<file path="src/rtl/spi_tx_master.sv">
// Mode-0 SPI initiator: MSB-first word on cs/sclk/mosi, sclk half-period = CLK_DIV sys_clk cycles.
// Latency: cs falls one cycle after an accepted start; done pulses 2*CLK_DIV*(REG_WIDTH+1)+1 cycles after start.
// Backpressure: start is ignored while busy; with SPI_TX_BURST_EN a start in the last HOLD cycle chains the next word.
module spi_tx_master #(
    parameter int REG_WIDTH = 8,
    parameter int CLK_DIV   = 4
) (
    input  logic                 sys_clk,
    input  logic                 rst,
    input  logic                 start,
    input  logic [REG_WIDTH-1:0] data_in,
    output logic                 busy,
    output logic                 done,
    output logic                 cs,
    output logic                 sclk,
    output logic                 mosi
);

    localparam int CNT_W = $clog2(REG_WIDTH + 1);
    localparam int DIV_W = (CLK_DIV > 1) ? $clog2(CLK_DIV) : 1;
    localparam logic [DIV_W-1:0] DIV_RELOAD = DIV_W'(CLK_DIV - 1);
    localparam logic [CNT_W-1:0] LAST_EDGE  = CNT_W'(REG_WIDTH);

    typedef enum logic [2:0] {
        S_IDLE,
        S_SETUP,
        S_SHIFT_HI,
        S_SHIFT_LO,
        S_HOLD
    } state_t;

    state_t                state_q, state_d;
    logic [DIV_W-1:0]      div_q, div_d;
    logic [CNT_W-1:0]      bit_cnt_q, bit_cnt_d;
    logic [REG_WIDTH-1:0]  shreg_q, shreg_d;
    logic                  busy_q, busy_d;
    logic                  done_q, done_d;
    logic                  cs_q, cs_d;
    logic                  sclk_q, sclk_d;
    logic                  mosi_q, mosi_d;
    logic                  div_zero;

    assign div_zero = (div_q == '0);

    always_comb begin
        state_d   = state_q;
        bit_cnt_d = bit_cnt_q;
        shreg_d   = shreg_q;
        done_d    = 1'b0;

        case (state_q)
            S_IDLE: begin
                if (start) begin
                    state_d   = S_SETUP;
                    shreg_d   = data_in;
                    bit_cnt_d = '0;
                end
            end
            S_SETUP: begin
                if (div_zero) begin
                    state_d   = S_SHIFT_HI;
                    bit_cnt_d = bit_cnt_q + CNT_W'(1);
                end
            end
            S_SHIFT_HI: begin
                if (div_zero) begin
                    state_d = S_SHIFT_LO;
                    // After the final rising edge there is no next bit; mosi simply holds.
                    if (bit_cnt_q != LAST_EDGE) begin
                        shreg_d = {shreg_q[REG_WIDTH-2:0], 1'b0};
                    end
                end
            end
            S_SHIFT_LO: begin
                if (div_zero) begin
                    if (bit_cnt_q == LAST_EDGE) begin
                        state_d = S_HOLD;
                    end else begin
                        state_d   = S_SHIFT_HI;
                        bit_cnt_d = bit_cnt_q + CNT_W'(1);
                    end
                end
            end
            S_HOLD: begin
                if (div_zero) begin
                    done_d = 1'b1;
`ifdef SPI_TX_BURST_EN
                    if (start) begin
                        state_d   = S_SETUP;
                        shreg_d   = data_in;
                        bit_cnt_d = '0;
                    end else begin
                        state_d = S_IDLE;
                    end
`else
                    state_d = S_IDLE;
`endif
                end
            end
            default: state_d = S_IDLE;
        endcase

        // Burst chaining leaves HOLD for SETUP, which also counts as a state change here.
        if (state_d != state_q || (state_q == S_HOLD && div_zero)) begin
            div_d = DIV_RELOAD;
        end else if (!div_zero) begin
            div_d = div_q - DIV_W'(1);
        end else begin
            div_d = div_q;
        end

        busy_d = (state_d != S_IDLE);
        cs_d   = (state_d == S_IDLE);
        sclk_d = (state_d == S_SHIFT_HI);
        mosi_d = (state_d == S_IDLE) ? 1'b1 : shreg_d[REG_WIDTH-1];
    end

    always_ff @(posedge sys_clk) begin
        if (rst) begin
            state_q   <= S_IDLE;
            div_q     <= '0;
            bit_cnt_q <= '0;
            shreg_q   <= '0;
            busy_q    <= 1'b0;
            done_q    <= 1'b0;
            cs_q      <= 1'b1;
            sclk_q    <= 1'b0;
            mosi_q    <= 1'b1;
        end else begin
            state_q   <= state_d;
            div_q     <= div_d;
            bit_cnt_q <= bit_cnt_d;
            shreg_q   <= shreg_d;
            busy_q    <= busy_d;
            done_q    <= done_d;
            cs_q      <= cs_d;
            sclk_q    <= sclk_d;
            mosi_q    <= mosi_d;
        end
    end

    assign busy = busy_q;
    assign done = done_q;
    assign cs   = cs_q;
    assign sclk = sclk_q;
    assign mosi = mosi_q;

endmodule

</file>
<file path="config.mk">
export PLATFORM = asap7
export DESIGN_NAME = spi_tx_master
export DESIGN_NICKNAME = d
export VERILOG_FILES = /design/src/rtl/spi_tx_master.sv
export SDC_FILE = /design/constraint.sdc
export NUM_CORES = 1
export LEC_CHECK = 0
export BUFFER_PORTS_ARGS = -buffer_cell BUFx2_ASAP7_75t_R
export CORE_MARGIN = 1.5
export CORE_UTILIZATION = 55
export CORNER = WC
export CTS_BUF_LIST = BUFx4_ASAP7_75t_R BUFx8_ASAP7_75t_R BUFx16f_ASAP7_75t_R
export CTS_CLUSTER_SIZE = 28
export DETAILED_ROUTE_END_ITERATION = 12
export PLACE_DENSITY = 0.87
export SETUP_SLACK_MARGIN = 10.0
export SKIP_LAST_GASP = 1
export SLEW_MARGIN = 20
export SYNTH_ARGS = -nofsm -noshare
export SYNTH_HDL_FRONTEND = slang
export SYNTH_SLANG_ARGS = --single-unit
</file>
<file path="constraint.sdc">
# times in ps, capacitances in fF
create_clock -name sys_clk -period 420 [get_ports sys_clk]
set_input_delay 42 -clock sys_clk [delete_from_list [all_inputs] [get_ports sys_clk]]
set_output_delay 42 -clock sys_clk [all_outputs]
set_load 5 [all_outputs]
</file>
* After elaboration in Yosys (flattened, before gate mapping)
Index checks and enable logic that the tools add are counted.
** Cells by class
- Add/subtract/negate cells :: 2
- Equal/unequal tests :: 15
- Multiplexer cells :: 19
- Bitwise operators :: 1
- Reductions and logical operators :: 12
** Operators with widths (number)
- $mux 8 :: 3
- $mux 3 :: 6
- $mux 4 :: 4
- $pmux 8 s2 :: 1
- $pmux 3 s5 :: 1
- $ne 2x2->1 const B :: 6
- $pmux 4 s3 :: 1
- $eq 3x2->1 const B :: 3
- $logic_not 3->1 :: 2
- $reduce_bool 3->1 :: 2
- $reduce_and 5->1 :: 1
- $add 4x1->4 const B :: 1
- $eq 4x4->1 const B :: 1
- $mux 2 :: 2
- $ne 4x4->1 const B :: 1
- $reduce_and 4->1 :: 1
- $reduce_or 2->1 :: 2
- $eq 3x1->1 const B :: 1
- $eq 3x3->1 const B :: 1
- $ne 3x3->1 :: 1
- $logic_not 2->1 :: 1
- $ne 2x1->1 const B :: 1
- $reduce_bool 2->1 :: 1
- $sub 2x1->2 const B :: 1
- other kinds (4) :: 4
** Storage, ports and cells
- Register bits after elaboration :: 22
- Output and inout bits :: 5

* Logic depth before layout (Yosys ltp)
Gate-level depths: netlist of the first run.
- Depth in word-level cells :: 7
- Gate-level depth with buffers :: 6
- Gate-level depth less buffers :: 5

* Least setup slack after synthesis of the first run
Ideal clock, no wire load.
- Kind :: register -> register
- Start point :: register state_q[0]
- End point :: register shreg_q[7]
- Library setup time :: 28.4 ps
- Data arrival time :: 350.9 ps
- Path slack :: 40.7 ps
- Cell stages (with the launch flop) :: 6
- Cell sequence :: DFFHQNx1 INVx2 OR4x2 NOR2x1 AO32x1 OA21x2
** Between the ends
- Cells in the longest elaborated chain, start to end :: 2
- Elaborated cells between the ends (all ways) :: 3
- Classes of those cells :: eq/ne: 1; mux: 1; reduce/logical: 1
** Ends and longest elaborated chain
- start: declaration :: RTL line 32 : state_t state_q, state_d;
- start signal: assignment :: RTL line 130 : state_q <= state_d;
- $eq 3x2->1 / $logic_not 3->1 (equally long branches) :: RTL line 51 : case (state_q)
- $pmux 8 s2 * :: RTL line 51
- end signal: assignment :: RTL line 133 : shreg_q <= shreg_d;
- end: declaration :: RTL line 35 : logic [REG_WIDTH-1:0] shreg_q, shreg_d;
Every way passes the cells marked *; elsewhere a longest branch is shown, timed or not.
A chain may end at the register's enable or synchronous reset.

* Worst setup path in the final report of the first run
- Start point :: register div_q[0]
- End point :: register mosi_q (netlist: mosi)
** Between the ends
- Cells in the longest elaborated chain, start to end :: 5
- Elaborated cells between the ends (all ways) :: 10
- Classes of those cells :: mux: 7; reduce/logical: 3
** Ends and longest elaborated chain
- start: declaration :: RTL line 33 : logic [DIV_W-1:0] div_q, div_d;
- start signal: assignment :: RTL line 131 : div_q <= div_d;
- $logic_not 2->1 * :: RTL line 43 : assign div_zero = (div_q == '0);
- $mux 3 (on tied branches)
- $pmux 3 s5 :: RTL line 51
- $logic_not 3->1 :: RTL line 115 : mosi_d = (state_d == S_IDLE) ? 1'b1 : shreg_d[REG_WIDTH-1];
- $reduce_or 2->1 (no source line)
- end signal: assignment :: RTL line 138 : mosi_q <= mosi_d;
- end: declaration :: RTL line 40 : logic mosi_q, mosi_d;
Every way passes the cells marked *; elsewhere a longest branch is shown, timed or not. The select of a mux whose other input is x is not followed.

==> impl_metrics.csv, run 1 <==
group,metric,value,unit
synthesis,synth_xor_area_frac,0,
detailed_routing,viasPerCell,6.27,
clocking,root_buffer,"BUFx4",
finish,layout-drive-gt1-share,0.333,
detailed_routing,drc,0,
critical_path,cp_max_fo,8,
floorplanning,core_area,27.4,um^2
clocking,postCtsHoldBufs,0,
synthesis,syn_nets,138,
detailed_routing,vias,1141,
clocking,h-tree-depth,1,
synthesis,synth_ff_type,"DFFHQNx1",
timing,setup_viol,0,
clocking,cts_buffer_depth,2,
critical_path,crit_required,494,ps
grt,grt_max_degree,16,
timing,max_freq,2570,MHz
synthesis,synth_top_cell_area_share,0.404,
clocking,clk_latency,74,ps
floorplanning,fp-row-count,19,
synthesis,synth_comb_area_leader,"simple AND/OR/NAND/NOR gates",
detailed_routing,wire_per_inst,1.49,um
floorplanning,ios,16,
finish,seq_area,6.42,um^2
timing,timing.hold.ws,2.56,ps
synthesis,synth.area.top_cells,"DFFHQNx1 40%, INVx1 6.6%, OR3x1 6.1%",
finish,antenna_cells,0,
timing,final.setup_skew,3.32,ps
synthesis,ys_ff_latch,22,
pwr,comb_power_share,0.275,
grt,grtUsageTotal,0.0507,
timing,fin_crit,389,ps
synthesis,seq_area_frac_synth,0.404,
finish,multi_input_area,7.98,um^2
critical_path,cp-start-kind,"flop",
finish,finalInstanceArea,18.4,um^2
pwr,pwr-share-clk,0.205,
detailed_routing,drtAntennaViolNets,0,
worst_hold_path,min_from,"data_in[0]",
synthesis,syn_inst,127,
synthesis,postSynthAreaPerCell,0.125,um^2
synthesis,synthDistinctLibCells,29,
pwr,p_leak,206,nW
synthesis,synth_area,15.9,um^2
clocking,path_clk_slew,33,ps
worst_hold_path,hp-class,"in2reg",
pwr,total_power,0.114,mW
pwr,power_switching_share,0.293,
critical_path,startpoint,"div_q[0]",
synthesis,synthArstFlopShare,0,
grt,grt_pass1_wl,459,um
synthesis,yosys.area.top_type,"DFFHQNx1",
timing,finalHoldViolCount,0,
clocking,cts_buffers,3,
floorplanning,die_h,8.37,um
place,place_area,18.0,um^2
flow_run,maxCapViolations,0,
floorplanning,initial_core_util,0.579,
timing,finalCritPeriodShare,0.926,
synthesis,synth_compound_gate_area_share,0.242,
critical_path,critical_path_class,"reg2reg",
detailed_routing,drt_iter0_drc,53,
place,hpwl,211,um
grt,grt_overflow,0,
grt,grt_pass1_vias,1088,
synthesis,yosys_warnings,1,
timing,rsz0062_at_grt,"false",
pwr,vdd_drop_max,3.50,mV
clocking,cts_tree,"done",
finish,layout.nets,157,
synthesis,synth-simple-area-share,0.257,
pwr,seqPwrFrac,0.520,
pwr,internal_power,0.0806,mW
synthesis,synthAdderAreaFrac,0,
floorplanning,fp.dieW,8.37,um
critical_path,r2r-start,"div_q[0]",
outcome,status,"finished, final reports clean",
clocking,cts_sinks,22,
place,gp_congestion,0.482,
finish,syn2layout_area_growth,15.7,%
critical_path,endpoint_kind,"flop",
critical_path,critPathArrivalTime,463,ps
pwr,net-switching-power,0.0336,mW
timing,finalSetupTns,0,ps
timing,tightest_slew,128,ps
timing,slew_headroom,0.601,
detailed_routing,drt_wl_total,271,um
finish,nFillCells,147,
pwr,cellPowerDensity,6230,nW/um^2
place,io_buffers,15,
floorplanning,dieArea,70.1,um^2
detailed_routing,dr.pass1.iters,4,
timing,final_max_slew_viol_count,0,
-- critical path, stage by stage, from the launching register on --
cell and delay, ps:
DFFHQNx1 105, NAND2x2 26, OR4x2 95, OA211x2 78
AO31x2 38, OR3x1 45
-- cells in the mapped netlist, types with 3 or more instances --
library cell	n
OA33x2	6
BUFx2	6
AND2x2	6
OR3x1	11
AO32x1	3
DFFHQNx1	22
NAND2x1	4
OA21x2	6
NOR2x1	8
AND3x1	5
AOI21x1	7
INVx1	24
AO21x1	3
-- routing by layer --
| layer | up-vias | GRT usage | wire length (um) |
|---|---|---|---|
| M4 | 9 | 0.0167 | 24 |
| M7 | - | 0 | 0 |
| M2 | 595 | 0.110 | 104 |
| M1 | 475 | - | - |
| M3 | 62 | 0.0999 | 134 |
| M6 | 0 | 0 | 0 |
| M5 | 0 | 0.0206 | 8 |
-- metrics by stage --
stage | worst slack (ps) | instances | utilization
global route | 21.3 | 182 | 0.670
global placement | 29.7 | 179 | 0.657
finish | 31.1 | 182 | 0.670
CTS | 23.6 | 182 | 0.668
detailed placement | 22.9 | 179 | 0.657
floorplan | 40.7 | 127 | -
-- logic make-up after synthesis --
| family | count (synthesis) |
|---|---|
| AOI/OAI and AO/OA | 31 |
| and+or+nand+nor | 43 |
| buffers and inverters | 31 |
| DFF | 22 |
-- layout by cell type, fill, tap and decap left out, types with 3 or more instances in the layout --
master,Yosys,layout
INVx1,24,24
DFFHQNx1,22,22
BUFx2,6,20
OR3x1,11,11
NOR2x1,8,7
AOI21x1,7,7
AND2x2,6,6
OA21x2,6,6
OA33x2,6,6
AND3x1,5,5
NAND2x1,4,4
AO32x1,3,3
AO21x1,3,3
BUFx4,0,3
-- registers in the layout, indices dropped and copies added (netlist names) --
signal	flops
mosi	1
shreg_q	8
done	1
div_q	2
bit_cnt_q	4
cs	1
sclk	1
busy	1
state_q	3
-- path summary, 6_finish.rpt --
kind,end,slack [ps],cells past startpoint
worst max register to register,mosi,31,5
worst min register to register,shreg_q[2],98,2
worst min-delay path,shreg_q[0],3,3
worst max-delay path,mosi,31,5
-- cell type report --
class                           count  share of cell area
Multi-Input combinational cell     74               0.434
Sequential cell                    22               0.349
Timing Repair Buffer               20              0.0794
Inverter                           25              0.0603
Tap cell                           38              0.0603
Clock buffer                        3              0.0167
-- timing repair --
| action | CTS | global route |
|---|---|---|
| gates resized for setup | 0 | 1 |
| setup buffers | 0 | 0 |
| endpoints found under the setup margin | 0 | 1 |
-- power groups by stage --
stage / clock network [mW] / registers (mW) / logic (mW)
CTS: 0.0238 / 0.0595 / 0.0313
finish: 0.0234 / 0.0595 / 0.0315
global route: 0.0252 / 0.0598 / 0.0329
global placement: 0 / 0.0612 / 0.0308
floorplan: 0 / 0.0612 / 0.0255
detailed placement: 0 / 0.0614 / 0.0311
Power figures use the tool's default switching activity.
==> run 2, diff against run 1 <==
--- a/config.mk
+++ b/config.mk
@@ -6,6 +6,7 @@
 export NUM_CORES = 1
 export LEC_CHECK = 0
 export BUFFER_PORTS_ARGS = -buffer_cell BUFx2_ASAP7_75t_R
+export CORE_ASPECT_RATIO = 0.9
 export CORE_MARGIN = 1.5
 export CORE_UTILIZATION = 55
 export CORNER = WC
==> constraint.sdc (replaced) <==
# times in ps, capacitances in fF
create_clock -name sys_clk -period 420 [get_ports sys_clk]
set_input_delay 84 -clock sys_clk [delete_from_list [all_inputs] [get_ports sys_clk]]
set_output_delay 84 -clock sys_clk [all_outputs]
set_load 5 [all_outputs]
==> impl_metrics.csv, run 2 (synthesized netlist as in run 1, its figures left out) <==
group,metric,value,unit
outcome,status,"finished, final reports clean",
timing,rsz0062_at_grt,"false",
clocking,h-tree-depth,1,
finish,seq_area,6.42,um^2
finish,syn2layout_area_growth,15.8,%
pwr,vdd_drop_max,3.56,mV
finish,layout.nets,157,
timing,final_max_slew_viol_count,0,
detailed_routing,drt_wl_total,276,um
grt,grt_overflow,0,
pwr,p_leak,207,nW
place,pre_cts_slack,22.1,ps
floorplanning,fp.dieW,8.66,um
finish,layout_common_cells,"24 x INVx1, 22 x DFFHQNx1, 20 x BUFx2",
pwr,cellPowerDensity,6380,nW/um^2
timing,max_freq,2550,MHz
finish,regMostFlops,"shreg_q",
grt,grt_pass1_vias,1069,
clocking,cts_setup_buffers,0,
floorplanning,die_h,8.10,um
finish,largest_register_ffs,8,
clocking,postCtsHoldBufs,0,
floorplanning,ios,16,
place,dp_cells,177,
finish,top_regs,"shreg_q (8), bit_cnt_q (4), state_q (3)",
place,io_buffers,15,
timing,finalSetupTns,0,ps
detailed_routing,drt_iter0_drc,55,
detailed_routing,viasPerCell,6.59,
critical_path,critPathArrivalTime,468,ps
floorplanning,fp-row-count,18,
flow_run,maxCapViolations,0,
clocking,cts_resized,0,
grt,grtUsageTotal,0.0494,
critical_path,slowest_stage,"DFFHQNx1",
detailed_routing,drtAntennaViolNets,0,
critical_path,cp-start-kind,"flop",
clocking,cts_buffer_depth,2,
timing,final.setup_skew,4.85,ps
timing,fin_crit,392,ps
critical_path,cp_max_fo,8,
clocking,clk_latency,77,ps
finish,layout-drive-gt1-share,0.338,
finish,nFillCells,137,
critical_path,critical_path_class,"reg2reg",
floorplanning,initial_core_util,0.582,
grt,grt_pass1_wl,461,um
worst_hold_path,hp-class,"in2reg",
detailed_routing,wire_per_inst,1.52,um
timing,tightest_slew,133,ps
critical_path,endpoint_kind,"flop",
critical_path,crit_required,495,ps
critical_path,path_delay_family,"simple AND/OR/NAND/NOR gates",
finish,antenna_cells,0,
detailed_routing,drc,0,
timing,finalCritPeriodShare,0.934,
timing,layout_setup_ws,27.6,ps
clocking,cts_tree,"done",
finish,fin_cells,181,
grt,grt_max_degree,16,
place,hpwl,210,um
critical_path,path_buf_inv,0,
clocking,cts_sinks,22,
floorplanning,core_area,27.3,um^2
clocking,cts_buffers,3,
finish,multi_input_area,7.98,um^2
detailed_routing,vias,1193,
critical_path,cpPeakStageDelay,106,ps
critical_path,crit_path_cell_trace,"NAND2x2, OR4x2, OA211x2, AO31x2, OR3x1",
finish,final_common_cell,"INVx1",
clocking,path_clk_slew,39,ps
clocking,root_buffer,"BUFx4",
timing,finalHoldViolCount,0,
timing,slew_headroom,0.585,
place,gp_congestion,0.480,
floorplanning,dieArea,70.1,um^2
timing,setup_viol,0,
detailed_routing,dr.pass1.iters,2,
## run 2: cell types whose count changed in the layout (fill, tap and decap cells not counted)
cell	previous run	this run
INVx3	0	1
## run 2: per-stage QoR
step	instance area [um^2]	util	hold WS (ps)	total power, mW
floorplan	15.9	-	93.3	0.0867
global placement	17.9	0.658	96.1	0.0919
detailed placement	17.9	0.658	97.0	0.0926
CTS	18.3	0.671	39.7	0.118
global route	18.4	0.674	40.4	0.121
finish	18.4	0.674	39.5	0.117
## run 2: report_power, final
| part | total, mW | switching (mW) | internal, mW |
|---|---|---|---|
| Combinational | 0.0315 | 0.0168 | 0.0146 |
| Clock | 0.0265 | 0.0155 | 0.0109 |
| Sequential | 0.0594 | 0.00353 | 0.0558 |
| Total | 0.117 | 0.0359 | 0.0813 |
## run 2: worst paths after layout
path                            startpoint          to  slack, ps  cells past startpoint
worst min-delay path            data_in[0]  shreg_q[0]         39                      3
worst min register to register  shreg_q[0]  shreg_q[0]         98                      2
worst max-delay path              div_q[0]        mosi         28                      5
worst max register to register    div_q[0]        mosi         28                      5
## run 2: layout make-up
| type | count | area share |
|---|---|---|
| tap | 36 | 0.0571 |
| clock buffer | 3 | 0.0167 |
| sequential | 22 | 0.349 |
| inverter | 25 | 0.0603 |
| timing repair buffer | 20 | 0.0793 |
| clock inverter | 1 | 0.00397 |
| multi-input combinational | 74 | 0.434 |
## run 2: worst reg2reg max path: cells and delay by family, from the launching register on
kind | cells | stage delay (ps)
AO/OA/AOI/OAI | 2 | 118
AND/OR/NAND/NOR | 3 | 168
flip-flops | 1 | 106
## run 2: metal layers
metal / vias up / GRT usage / routed length [um]
M4: 15 / 0.0171 / 31
M5: 0 / 0.0194 / 8
M7: - / 0 / 0
M1: 476 / - / -
M2: 624 / 0.113 / 109
M6: 0 / 0 / 0
M3: 78 / 0.0917 / 126
